[config.mk]
export PLATFORM = ihp-sg13g2
export DESIGN_NAME = load_exec_unit_flat
export DESIGN_NICKNAME = d
export VERILOG_FILES = /design/src/rtl/load_exec_unit_pkg.sv /design/src/rtl/load_exec_unit_if.sv /design/src/rtl/load_exec_unit_align.sv /design/src/rtl/load_exec_unit.sv /design/src/flat_wrapper.sv
export SDC_FILE = /design/constraint.sdc
export NUM_CORES = 1
export LEC_CHECK = 0
export BUFFER_PORTS_ARGS = -buffer_cell sg13g2_buf_4
export CAP_MARGIN = 20
export CORE_MARGIN = 20
export CORE_UTILIZATION = 45
export CTS_CLUSTER_DIAMETER = 150
export DETAILED_ROUTE_END_ITERATION = 7
export GPL_ROUTABILITY_DRIVEN = 1
export PLACE_DENSITY = 0.8
export SLEW_MARGIN = 20
export SYNTH_ARGS = -nofsm -noshare
export SYNTH_HDL_FRONTEND = slang
export SYNTH_HIERARCHICAL = 1
export SYNTH_SLANG_ARGS = --single-unit
[constraint.sdc]
create_clock -name clk -period 1.6 [get_ports clk]
set_clock_uncertainty 0.2 [all_clocks]
set_input_delay 0.16 -clock clk [delete_from_list [all_inputs] [get_ports clk]]
set_output_delay 0.16 -clock clk [all_outputs]
set_load 0.05 [all_outputs]
[src/rtl/load_exec_unit_pkg.sv]
// Shared types for the load execution path: decoded load descriptor,
// register-file write control, load size encodings and unit FSM states.
package load_exec_unit_pkg;

  localparam int unsigned cAddrWidth = 32;
  localparam int unsigned cRegSelW   = 5;

  // Values are the funct3 encodings of the load instructions
  typedef enum logic [2:0] {
    LB  = 3'b000,
    LH  = 3'b001,
    LW  = 3'b010,
    LBU = 3'b100,
    LHU = 3'b101
  } tLoadSize;

  typedef enum logic [2:0] {
    IDLE,
    REQ,
    WAIT,
    WB,
    EXC
  } tLoadState;

  typedef struct packed {
    logic                dv;
    logic [cRegSelW-1:0] srcAddr;
    logic [cRegSelW-1:0] destAddr;
    logic [2:0]          size;
    logic [11:0]         imm;
  } tOpLoad;

  typedef struct packed {
    logic                en;
    logic [cRegSelW-1:0] addr;
  } tRegControl;

  // High when the size encoding is illegal or the byte offset breaks natural alignment
  function automatic logic load_fault(input logic [2:0] size, input logic [1:0] off);
    case (size)
      LB, LBU: load_fault = 1'b0;
      LH, LHU: load_fault = off[0];
      LW:      load_fault = |off;
      default: load_fault = 1'b1;
    endcase
  endfunction

endpackage

[src/rtl/load_exec_unit_if.sv]
// Data-memory read port: request/grant handshake followed by a read-valid response.
interface load_exec_unit_if;
  import load_exec_unit_pkg::*;

  logic                  oMemReq;
  logic [cAddrWidth-1:0] oMemAddr;
  logic                  iMemGnt;
  logic                  iMemRdv;
  logic [cAddrWidth-1:0] iMemRdata;

  modport master (
    output oMemReq,
    output oMemAddr,
    input  iMemGnt,
    input  iMemRdv,
    input  iMemRdata
  );

  modport slave (
    input  oMemReq,
    input  oMemAddr,
    output iMemGnt,
    output iMemRdv,
    output iMemRdata
  );

endinterface

[src/rtl/load_exec_unit_align.sv]
// Combinational lane select and sign/zero extension of a loaded word.
// Kept standalone so a store unit can reuse the lane mapping.
module load_data_align
  import load_exec_unit_pkg::*;
(
  input  logic [31:0] word,
  input  logic [1:0]  off,
  input  tLoadSize    size,
  output logic [31:0] data
);

  logic [7:0]  b;
  logic [15:0] h;

  always_comb begin
    case (off)
      2'd0:    b = word[7:0];
      2'd1:    b = word[15:8];
      2'd2:    b = word[23:16];
      default: b = word[31:24];
    endcase
    h = off[1] ? word[31:16] : word[15:0];

    case (size)
      LB:      data = {{24{b[7]}}, b};
      LBU:     data = {24'b0, b};
      LH:      data = {{16{h[15]}}, h};
      LHU:     data = {16'b0, h};
      LW:      data = word;
      default: data = '0;
    endcase
  end

endmodule

[src/rtl/load_exec_unit.sv]
// Load execution unit: effective address, alignment/size check, memory
// request/grant/response handshake and extended writeback. One load at a time.
module load_exec_unit
  import load_exec_unit_pkg::*;
#(
  parameter int unsigned cDataWidth  = 32,
  parameter int unsigned cRegSelBitW = 5
) (
  input  logic                    clk,
  input  logic                    rstn,
  input  tOpLoad                  iLoad,
  input  logic [cDataWidth-1:0]   iRs1Data,
  output logic                    oReady,
  load_exec_unit_if.master        mem,
  output tRegControl              oWb,
  output logic [cDataWidth-1:0]   oWbData,
  output logic                    oExc,
  output logic [cDataWidth-1:0]   oExcAddr
);

  tLoadState              state;
  logic [1:0]             off_q;
  tLoadSize               size_q;
  logic [cRegSelBitW-1:0] dest_q;
  logic [cDataWidth-1:0]  ea;
  logic [cDataWidth-1:0]  aligned;
  logic                   fault;
  logic                   unused_src;

  // Wraps modulo 2^32 by construction
  assign ea         = iRs1Data + {{(cDataWidth-12){iLoad.imm[11]}}, iLoad.imm};
  assign fault      = load_fault(iLoad.size, ea[1:0]);
  assign unused_src = ^iLoad.srcAddr;

  load_data_align u_align (
    .word (mem.iMemRdata),
    .off  (off_q),
    .size (size_q),
    .data (aligned)
  );

  always_ff @(posedge clk or negedge rstn) begin
    if (!rstn) begin
      state        <= IDLE;
      oReady       <= 1'b1;
      mem.oMemReq  <= 1'b0;
      mem.oMemAddr <= '0;
      oWb          <= '0;
      oWbData      <= '0;
      oExc         <= 1'b0;
      oExcAddr     <= '0;
      off_q        <= '0;
      size_q       <= LB;
      dest_q       <= '0;
    end else begin
      oExc   <= 1'b0;
      oWb.en <= 1'b0;
      case (state)
        IDLE: begin
          if (iLoad.dv) begin
            oReady <= 1'b0;
            off_q  <= ea[1:0];
            size_q <= tLoadSize'(iLoad.size);
            dest_q <= iLoad.destAddr;
            if (fault) begin
              state    <= EXC;
              oExc     <= 1'b1;
              oExcAddr <= ea;
            end else begin
              state        <= REQ;
              mem.oMemReq  <= 1'b1;
              mem.oMemAddr <= {ea[cDataWidth-1:2], 2'b00};
            end
          end
        end
        EXC: begin
          state  <= IDLE;
          oReady <= 1'b1;
        end
        REQ: begin
          if (mem.iMemGnt) begin
            state       <= WAIT;
            mem.oMemReq <= 1'b0;
          end
        end
        WAIT: begin
          if (mem.iMemRdv) begin
            state    <= WB;
            oWbData  <= aligned;
            oWb.addr <= dest_q;
            // x0 is never written, though the read itself still happened
            oWb.en   <= |dest_q;
          end
        end
        WB: begin
          state  <= IDLE;
          oReady <= 1'b1;
        end
        default: begin
          state  <= IDLE;
          oReady <= 1'b1;
        end
      endcase
    end
  end

endmodule

[src/flat_wrapper.sv]
// flat-port wrapper written by rule: the top's interface ports become plain ports
module load_exec_unit_flat import load_exec_unit_pkg::*;
#(
  parameter int unsigned cDataWidth  = 32,
  parameter int unsigned cRegSelBitW = 5
)
  (clk, rstn, iLoad, iRs1Data, oReady, oWb, oWbData, oExc, oExcAddr, mem_oMemReq, mem_oMemAddr, mem_iMemGnt, mem_iMemRdv, mem_iMemRdata);
  load_exec_unit_if mem_i ();
  input  logic clk;
  input  logic rstn;
  input  tOpLoad iLoad;
  input  logic [cDataWidth-1:0] iRs1Data;
  output logic oReady;
  output tRegControl oWb;
  output logic [cDataWidth-1:0] oWbData;
  output logic oExc;
  output logic [cDataWidth-1:0] oExcAddr;
  output wire logic [$bits(mem_i.oMemReq)-1:0] mem_oMemReq;
  output wire logic [$bits(mem_i.oMemAddr)-1:0] mem_oMemAddr;
  input wire logic [$bits(mem_i.iMemGnt)-1:0] mem_iMemGnt;
  input wire logic [$bits(mem_i.iMemRdv)-1:0] mem_iMemRdv;
  input wire logic [$bits(mem_i.iMemRdata)-1:0] mem_iMemRdata;
  assign mem_oMemReq = mem_i.oMemReq;
  assign mem_oMemAddr = mem_i.oMemAddr;
  assign mem_i.iMemGnt = mem_iMemGnt;
  assign mem_i.iMemRdv = mem_iMemRdv;
  assign mem_i.iMemRdata = mem_iMemRdata;
  load_exec_unit #(.cDataWidth(cDataWidth), .cRegSelBitW(cRegSelBitW)) u_core (.clk(clk), .rstn(rstn), .iLoad(iLoad), .iRs1Data(iRs1Data), .oReady(oReady), .mem(mem_i), .oWb(oWb), .oWbData(oWbData), .oExc(oExc), .oExcAddr(oExcAddr));
endmodule
### Word-level counts from Yosys, hierarchy flattened

Cells that the tools add are included.

* flip-flop bits (word level): 116
* input port bits: 94
* output and inout bits: 105
* word-level logic and storage cells: 68

* $add $sub $neg: 1
* equal/unequal tests: 16
* muxes and demuxes: 20
* bitwise operators: 2
* reductions and logical operators: 17

Operator list (number)
* case mux 32 bit (5 select lines): 1
* adder 32 bit: 1
* case mux 8 bit (3 select lines): 1
* two-way mux 16 bit: 1
* equality test 3 bit (second input constant): 4
* two-way mux 3 bit: 4
* two-way mux 6 bit: 2
* equality test 3 x 1 -> 1 bit (second input constant): 3
* equality test 3 x 2 -> 1 bit (second input constant): 3
* zero test 3 bit: 3
* case mux 3 bit (3 select lines): 1
* AND reduction 3 bit: 3
* != test 2 bit (second input constant): 4
* OR reduction 2 bit: 4
* two-way mux 1 bit: 7
* AND reduction 2 bit: 3
* OR reduction 5 bit: 1
* case mux 1 bit (2 select lines): 2
* AND reduction 4 bit: 1
* case mux 1 bit (3 select lines): 1
* equality test 2 x 1 -> 1 bit (second input constant): 1
* equality test 2 bit (second input constant): 1
* zero test 2 bit: 1
* inverter 1 bit: 2
* nonzero test 2 bit: 1

### Longest topological paths before layout

Gate-level depths: netlist of the first run.

* depth after elaboration: 6
* gate-level depth with buffers: 11

### By module

The synthesis of the first run kept the hierarchy.

Modules (own cells, without submodules)
* load_exec_unit: times used 1, cells each 611, area each 11513.7 sq um, sequential area each 5682.7 sq um
* load_data_align: times used 1, cells each 86, area each 981.0 sq um, sequential area each 0.0 sq um

### Least setup slack after synthesis of the first run

OpenSTA, ideal clock, no wires.

* path kind: input port to flip-flop
* start point: in iRs1Data[4]
* end point: reg u_core/mem.oMemAddr[19] (netlist name)
* library setup time: 0.123 ns
* arrival: 1.307 ns
* setup slack: -0.030 ns
* stages on the path: 10
* buffers on the path: 2
* cell sequence: buf_8 -> a21o_1 -> a21oi_1 -> nor2b_1 -> a21o_1 -> buf_4 -> and3_1 -> mux2_1 -> xnor2_1 -> mux2_1

* word-level cells in the longest chain between the ends: 1

RTL lines
* from (decl): RTL line flat_wrapper.sv:12 `input logic [cDataWidth-1:0] iRs1Data;`
* adder 32 bit: RTL line load_exec_unit.sv:31 `assign ea = iRs1Data + {{(cDataWidth-12){iLoad.imm[11]}}, iLoad.imm};`

Every way passes these cells.
A chain may end at the register's enable or synchronous reset.

### Final worst setup path of the first run

* start point: in iRs1Data[16]
* end point: reg u_core.oExcAddr[23]

* word-level cells in the longest chain between the ends: 1

RTL lines
* adder 32 bit: RTL line load_exec_unit.sv:31
* to (signal assigned): RTL line load_exec_unit.sv:51 `oExcAddr <= '0;`
* to (signal assigned): RTL line load_exec_unit.sv:68 `oExcAddr <= ea;`
* to (decl): RTL line load_exec_unit.sv:18 `output logic [cDataWidth-1:0] oExcAddr`

Every way passes these cells.

==> flow_summary.ini, run 1 <==
[routing]
antenna_left = 0
dr_total_vias = 6774
wire_per_inst_um = 30.35
drc = 0
drtPass1Iterations = 4
drt_wl_total_um = 34180
via_per_inst = 6.016
drt-initial-drc-count = 386

[die]
fp.dieW_um = 206.6
num_rows = 43
io_pins = 199
core_area_um2 = 26990
start_util_pct = 46.29
die_h_um = 206.6
die-area_um2 = 42700
n_tap_cell = 0

[yosys]
synth_top_area_share_pct = 45.48
syn_inst = 697
synth.distinct_cells = 39
yosys.area.top_type = dfrbpq_1
synth_area_leaders = dfrbpq_1 (45%), mux2_1 (15%), xnor2_1 (3.9%)
synth-main-ff-cell = dfrbpq_1
synth.yosys.seq_area_share_pct = 45.48
syn-cell-area_um2 = 12500
yosysWarningCount = 5
synth_seq_cells = 116
syn_avg_cell_area_um2 = 17.93

[cells_and_area]
syn_to_final_growth_pct = 50.17
multiInputGateArea_um2 = 6122
nets = 1210
final_cell_mix = buf_4 (192), buf_1 (133), dfrbpq_1 (116), mux2_1 (106), dlygate4sd3_1 (57)
drive_above_1_share_pct = 27.89
seqCellArea_um2 = 5683
antenna_cells = 0
finalInstanceArea_um2 = 18760
finalNonFillerCells = 1126
fill_cells = 1205
final_common_cell = buf_4

[clock_tree]
clkLatencyLatePin_ns = 0.37
cts_made_buffers = 49
clk_pin_slew_ns = 0.03
clockBufferDepth = 3
htree_levels = 5
cts-root-buf = buf_8
cts_tree = done
cts_sinks = 116

[power_and_ir_drop]
peakVddDrop_v = 0.01095
power_density_nw_per_um2 = 911.3
cellLeakagePower_nw = 705.5

[setup_path]
path_max_fanout = 4
critical_path_class = in -> reg
r2r_cells = 6
crit_chain = dlygate4sd3_1 -> buf_4 -> inv_1 -> and2_2 -> a21o_2 -> nand3_1 -> buf_4 -> or4_1 -> o21ai_1 -> xor2_1 -> mux2_1
slowest_stage = dlygate4sd3_1
cp.arrival_ns = 1.63
timing.critical_path.mode_cell = buf_4
rrSetupSlack_ns = 0.09
cp-start-kind = primary input
max_stage_delay_ns = 0.38
cp-end-kind = flip-flop
critPathRequiredTime_ns = 1.65

[placement]
place_area_um2 = 16090
place_congestion = 0.5605
numPortBuffers = 191
dp_hpwl_um = 24870
dp.cells = 1001

[sta]
period_needed_ns = 1.581
final-max-slew-violation-count = 0
finalCritPeriodShare_pct = 98.80
fmax_ghz = 0.6326
setup_violations = 0
rsz0062_at_grt = true
tightest_slew_ns = 0.3830
relSlewSlack_pct = 84.72
drv_fanout = 1
hold_viol = 0

[grt]
grt_usage_pct = 10.69
grt_max_degree = 17
grt_pass1_wl_um = 50760
grt_pass1_vias = 6869
grt_overflow = 0
antenna_found_initial = 0

[min_path]
hp-class = in -> reg
hold_depth = 4

[flow_run]
cap_violations = 0

[status]
violations = max-fanout violations
outcome = finished with violations
[per-layer routing]
layer	routed length, µm	track usage [%]	vias up
Metal1	-	-	3416
Metal4	1914	0.8836	5
Metal5	31	0	-
Metal2	18060	27.78	3098
Metal3	14170	15.60	255
[cells by family after synthesis]
logic type | after synthesis | share of synthesized area (%)
other cells | 1 | 0.05809
buf+inv | 77 | 6.113
flops | 116 | 45.48
xor+xnor | 38 | 4.414
compound gates | 123 | 10.50
simple gates | 227 | 16.60
mux | 115 | 16.83
[where the power goes]
part	switching, mW	internal, mW	total, mW
logic	3.68	2.78	6.46
clock network	1.22	2.98	4.20
registers	0.597	5.85	6.44
[registers in the layout, indices dropped and copies added (netlist names)]
name                 cells
u_core/oWbData          32
u_core/off_q             2
u_core/state             3
u_core/oExcAddr         32
u_core/oReady            1
u_core/mem.oMemReq       1
u_core/oExc              1
u_core/oWb               6
u_core/mem.oMemAddr     30
u_core/size_q            3
u_core/dest_q            5
[area by class of cell]
class / instances / area share [%]
clock inverters: 12 / 0.3481
flip-flops and latches: 116 / 30.28
multi-input cells: 503 / 32.62
repair buffers: 418 / 27.87
clock buffers: 49 / 8.016
tie cells: 2 / 0.07735
inverters: 26 / 0.7832
[cell usage after synthesis (3+ instances only)]
cell      instances
dfrbpq_1        116
mux2_1          106
nand2_1          55
nor2_1           37
xnor2_1          34
o21ai_1          33
a21o_1           30
nand3_1          30
a22oi_1          28
a21oi_1          25
inv_1            24
buf_1            21
nor3_1           17
buf_2            14
nor2b_1          13
nand2b_1         12
buf_4             9
mux2_2            9
and2_1            8
nand4_1           8
or2_1             8
nor4_1            7
and4_1            6
or3_1             6
and3_1            5
buf_8             5
or4_1             5
nand3b_1          4
xor2_1            4
a21oi_2           3
a221oi_1          3
[worst max-delay path: cells and delay by family]
kind | cells | cell delay (ns)
AO/OA/AOI/OAI | 2 | 0.17
AND/OR/NAND/NOR | 3 | 0.36
XOR/XNOR | 1 | 0.17
buffers and inverters | 4 | 0.64
multiplexers | 1 | 0.13
[metrics by stage]
stage | TNS (ns) | setup WS [ns] | hold WS (ns) | util [%] | power, mW
after floorplan | 0 | 0.002895 | 0.05200 | - | 10.24
after CTS | 0 | 0.01125 | 0.005304 | 69.05 | 17.04
final | 0 | 0.01920 | 0.01321 | 69.51 | 17.10
after detailed placement | -9.498 | -0.2137 | 0.08354 | 59.60 | 12.73
after global routing | -0.006949 | -0.006949 | 0.03238 | 69.51 | 17.73
after global placement | -7.636 | -0.1634 | 0.07449 | 59.60 | 12.62
[final timing paths]
kind                                       from                   to
worst max-delay path               iRs1Data[16]  u_core/oExcAddr[23]
worst min-delay path                   iLoad[0]      u_core/off_q[0]
worst max register to register  u_core/off_q[1]   u_core/oWbData[19]
worst min register to register  u_core/state[2]      u_core/state[1]
max in group asynchronous                  rstn    u_core/oWbData[3]
min in group asynchronous                  rstn  u_core/oExcAddr[22]
[what timing repair did]
item,in CTS,in global routing
endpoints found under the setup margin,0,59
gates resized for setup,0,24
hold endpoints to repair,89,0
setup buffers,0,4
hold buffers,60,0
Note: power is estimated with default switching activity, not from simulation.
==> run 2, diff against run 1 <==
--- a/config.mk
+++ b/config.mk
@@ -13,6 +13,7 @@
 export DETAILED_ROUTE_END_ITERATION = 7
 export GPL_ROUTABILITY_DRIVEN = 1
 export PLACE_DENSITY = 0.8
+export REMOVE_ABC_BUFFERS = 1
 export SLEW_MARGIN = 20
 export SYNTH_ARGS = -nofsm -noshare
 export SYNTH_HDL_FRONTEND = slang
==> run 2 against run 1 <==
Effect of this change:
- sequential power about the same
- register-to-register slack gained 0.07 ns
- critical endpoint is now u_core/mem.oMemAddr[27]
- critical path type unchanged
- clock-buffer cell count is the same
- global-route usage down 0.57 points
- the run still ends with max-fanout violations unresolved
- final area fell by 0.49%
- wire length down 4.2%
- critical path depth is the same
- largest power group is now registers
- sequential share of layout area is 0.15 points higher
==> flow_summary.ini, run 2 (same netlist as run 1, synthesis figures left out) <==
[setup_path]
cp-end-kind = flip-flop
rrSetupSlack_ns = 0.16
critPathRequiredTime_ns = 1.65
worstSetupEndpoint = u_core/mem.oMemAddr[27]
slowest_stage = dlygate4sd3_1
r2r-end = u_core/oExcAddr[31]
r2r_start = u_core/state[0]
max_stage_delay_ns = 0.38
cp-start-kind = primary input
r2r_cells = 9
crit_path_start = iRs1Data[21]
critical_path_class = in -> reg
cp.arrival_ns = 1.61
path_max_fanout = 3
crit_chain = buf_4 -> dlygate4sd3_1 -> buf_1 -> inv_1 -> nand2_2 -> nor2_2 -> or2_1 -> and4_1 -> a22oi_1 -> xnor2_1 -> mux2_1

[sta]
tightest_slew_ns = 0.3882
period_needed_ns = 1.561
relSlewSlack_pct = 84.52
finalCritPeriodShare_pct = 97.57
final-max-slew-violation-count = 0
fin_setup_tns_ns = 0
setup_violations = 0
drv_fanout = 1
hold_viol = 0
fmax_ghz = 0.6406

[routing]
routed.top_layer = Metal5
drt-initial-drc-count = 416
dr_total_vias = 6605
dr_wl_metal4_um = 1386
drc = 0
antenna_left = 0
via_per_inst = 5.929
metal3_length_um = 14050
drtPass1Iterations = 5
wire_per_inst_um = 29.39
wl_metal2_um = 17310
drt_wl_total_um = 32750

[die]
start_util_pct = 46.29
n_tap_cell = 0
die_h_um = 206.6
num_rows = 43
io_pins = 199
fp.dieW_um = 206.6
core_area_um2 = 26990
die-area_um2 = 42700

[cells_and_area]
final_common_cell = buf_4
finalNonFillerCells = 1114
final_cell_mix = buf_4 (192), buf_1 (118), dfrbpq_1 (116), mux2_1 (106), dlygate4sd3_1 (58)
drive_above_1_share_pct = 27.20
syn_to_final_growth_pct = 49.43
nets = 1198
fin_util_pct = 69.17
antenna_cells = 0
largestRegisters = u_core/oExcAddr: 32 flops, u_core/oWbData: 32 flops, u_core/mem.oMemAddr: 30 flops
fill_cells = 1198

[clock_tree]
clk_pin_slew_ns = 0.03
cts_tree = done
cts_made_buffers = 49
htree_levels = 5
clockBufferDepth = 3
cts_sinks = 116
clkLatencyLatePin_ns = 0.36
cts-root-buf = buf_8

[power_and_ir_drop]
peakVddDrop_v = 0.01373
power_density_nw_per_um2 = 909.8
cellLeakagePower_nw = 709.7

[status]
violations = max-fanout violations
outcome = finished with violations

[grt]
antenna_found_initial = 0
grt_max_degree = 17
grt_overflow = 0
grt_pass1_wl_um = 48150
grt_usage_pct = 10.12
grt_pass1_vias = 6698

[placement]
numPortBuffers = 191
dp.cells = 989
dp_hpwl_um = 24510
place_congestion = 0.5391

[flow_run]
cap_violations = 0

[min_path]
hp-class = in -> reg
==> run 2: how the worst min path moves through the flow <==
stage	slack (ns)	end	depth (start not counted)	start
after floorplan	0.05	u_core/state[1]	1	u_core/state[2]
after global placement	0.07	u_core/state[1]	1	u_core/state[2]
after detailed placement	0.08	u_core/state[1]	1	u_core/state[2]
after CTS	0.01	u_core/mem.oMemAddr[2]	5	iLoad[2]
after global routing	0.01	u_core/oWbData[18]	5	mem_iMemRdv
final	0.02	u_core/oWbData[18]	5	mem_iMemRdv
==> run 2: critical path: cells and delay by family <==
| kind | cells | cell delay [ns] |
|---|---|---|
| buf+inv | 4 | 0.65 |
| simple gates | 4 | 0.44 |
| xor+xnor | 1 | 0.14 |
| mux | 1 | 0.13 |
| compound gates | 1 | 0.09 |
==> run 2: through the flow <==
step	total power, mW	hold slack (ns)	worst slack [ns]	area (µm²)
3_3_place_gp	12.60	0.06681	-0.1745	16010
5_1_grt	17.63	0.01216	-0.03247	18670
3_5_place_dp	12.71	0.07650	-0.2206	16010
2_1_floorplan	10.11	0.05200	-1.190	11880
4_1_cts	17.00	0.01274	0.06400	18590
6_report	16.99	0.02194	0.03890	18670
==> run 2: area by class of cell <==
type | count | area, µm² | share of cell area (%)
Multi-Input combinational cell | 503 | 6078 | 32.55
Sequential cell | 116 | 5683 | 30.43
Timing Repair Buffer | 406 | 5182 | 27.75
Clock buffer | 49 | 1504 | 8.056
Inverter | 26 | 145.2 | 0.7774
Clock inverter | 12 | 65.32 | 0.3498
Tie cell | 2 | 14.52 | 0.07774
==> run 2: per-layer routing <==
metal | vias up | GRT usage, %
Metal1 | 3378 | -
Metal2 | 2997 | 25.53
Metal3 | 228 | 15.72
Metal4 | 2 | 0.3787
Metal5 | - | 0
==> run 2: power by group <==
group          total [mW]  internal, mW  switching [mW]
Sequential           6.46          5.85           0.612
Combinational        6.37          2.78            3.59
Clock                4.16          2.98            1.18
Total                17.0          11.6            5.38
==> run 2: repair_timing <==
item                                    CTS  global route
endpoints found under the setup margin    0            31
hold endpoints to repair                 85             0
setup buffers                             0             2
hold buffers                             62             0
gates resized for setup                   0            16
==> run 3, diff against run 2 <==
==> constraint.sdc (replaced) <==
create_clock -name clk -period 1.6 [get_ports clk]
set_clock_uncertainty 0.2 [all_clocks]
set_input_delay 0.4 -clock clk [delete_from_list [all_inputs] [get_ports clk]]
set_output_delay 0.4 -clock clk [all_outputs]
set_load 0.05 [all_outputs]
==> run 3 against run 2 <==
Effect of this change:
- the flow finishes with violations (max-fanout violations, negative setup slack)
- sequential share of layout area is 0.11 points lower
- die area unchanged
- final cell count is 1.6% higher
- final area rose by 0.35%
- via count grew 0.92%
- clock-buffer cell count did not move
- maximum frequency is 6.2% lower
- wire length fell by 0.29%
- combinational power is 0.9% higher
- setup slack worse by 0.10 ns
- worst hold slack improved by 0.055 ns
- critical path type unchanged
- largest power group is now combinational cells
- highest routed layer is now Metal4
==> flow_summary.ini, run 3 (same netlist as run 1, synthesis figures left out) <==
[routing]
metal3_length_um = 13880
drc = 0
drt_wl_total_um = 32650
wl_metal2_um = 17660
antenna_left = 0
routed.top_layer = Metal4
drtPass1Iterations = 5
via_per_inst = 5.889
dr_total_vias = 6666
drt-initial-drc-count = 372
wire_per_inst_um = 28.84
dr_wl_metal4_um = 1119

[grt]
antenna_found_initial = 0
grt_pass1_wl_um = 48240
grt_usage_pct = 10.01
grt_pass1_vias = 6686
grt_max_degree = 17
grt_overflow = 0

[power_and_ir_drop]
cellLeakagePower_nw = 706.0
peakVddDrop_v = 0.02281
power_mw = 17.00
power_density_nw_per_um2 = 907.2

[setup_path]
cp-start-kind = primary input
critical_path_class = in -> reg
r2r_start = u_core/state[0]
cp.arrival_ns = 1.71
cp-end-kind = flip-flop
critPathRequiredTime_ns = 1.65
crit_path_start = iRs1Data[15]
path_max_fanout = 3

[status]
outcome = finished with violations
violations = max-fanout violations, negative setup slack

[cells_and_area]
fin_util_pct = 69.41
syn_to_final_growth_pct = 49.95
antenna_cells = 0
nets = 1216
final_common_cell = buf_4
drive_above_1_share_pct = 31.18
largestRegisters = u_core/oExcAddr: 32 flops, u_core/oWbData: 32 flops, u_core/mem.oMemAddr: 30 flops
finalNonFillerCells = 1132
final_cell_mix = buf_4 (188), buf_1 (163), dfrbpq_1 (116), mux2_1 (105), buf_8 (53)

[die]
die-area_um2 = 42700
n_tap_cell = 0
io_pins = 199
die_h_um = 206.6
fp.dieW_um = 206.6
start_util_pct = 46.29
core_area_um2 = 26990
num_rows = 43

[sta]
fmax_ghz = 0.6007
fin_ws_ns = -0.06473
tightest_slew_ns = 0.3442
finalCritPeriodShare_pct = 104.0
relSlewSlack_pct = 86.27
drv_fanout = 1
rsz0062_at_grt = true
final-max-slew-violation-count = 0
period_needed_ns = 1.665
setup_violations = 24
hold_viol = 0
whs_ns = 0.07649

[placement]
numPortBuffers = 191
dp_hpwl_um = 25340
pre_cts_ws_ns = -0.4639
place_congestion = 0.5344
dp.cells = 1046

[clock_tree]
cts_made_buffers = 49
cts-root-buf = buf_8
cts_tree = done
cts_sinks = 116
clkLatencyLatePin_ns = 0.37
htree_levels = 5
clockBufferDepth = 3
clk_pin_slew_ns = 0.02

[min_path]
worstHoldStart = u_core/state[2]
hp-class = reg -> reg

[flow_run]
cap_violations = 0
==> run 3: final cells by class <==
type | instances | area (µm²)
Clock buffer | 49 | 1504
Clock inverter | 12 | 65.32
Tie cell | 2 | 14.52
Sequential cell | 116 | 5683
Inverter | 26 | 147.0
Timing Repair Buffer | 424 | 5126
Multi-Input combinational cell | 503 | 6198
Fill cell | 1198 | 8257
==> run 3: where the power goes <==
group / switching, mW / internal [mW] / total (mW)
Sequential: 0.563 / 5.85 / 6.41
Clock: 1.17 / 2.98 / 4.15
Combinational: 3.61 / 2.83 / 6.43
Total: 5.34 / 11.7 / 17.0
==> run 3: stage by stage <==
step / setup TNS, ns / area (µm²)
after floorplan: -97.83 / 11880
after global placement: -22.20 / 16500
after detailed placement: -24.26 / 16520
after CTS: -0.2504 / 18250
after global routing: -2.381 / 18740
final: -0.5414 / 18740
==> run 3: layer usage <==
layer   vias up  GRT usage, %
Metal3      192         15.34
Metal1     3418             -
Metal5        -             0
Metal2     3056         25.83
Metal4        0       0.05259
==> run 3: path summary, 6_finish.rpt <==
kind | end | slack (ns) | cells past startpoint
setup / recovery | u_core/oExcAddr[29] | -0.06 | 12
hold / removal | u_core/state[1] | 0.08 | 1
setup reg to reg | u_core/oWbData[2] | 0.16 | 7
hold reg to reg | u_core/state[1] | 0.08 | 1
max in group asynchronous | u_core/oWbData[2] | 0.58 | 4
min in group asynchronous | u_core/mem.oMemAddr[16] | 0.20 | 2
==> run 3: repair_timing <==
item | 4_1_cts | 5_1_grt
gates cloned | 0 | 0
pin swaps | 14 | 37
hold buffers | 2 | 4
endpoints found under the hold margin | 2 | 4
setup buffers | 3 | 17
endpoints found under the setup margin | 36 | 69
gates resized for setup | 13 | 49
==> run 3: worst max-delay path, stage by stage <==
cell and delay (ns):
buf_16 0.06, nor4_2 0.15, and2_2 0.15, a21o_2 0.11, nand3_1 0.12, buf_1 0.11
buf_2 0.09, buf_1 0.08, o21ai_1 0.17, a21o_1 0.17, o21ai_1 0.06, nand3_1 0.05
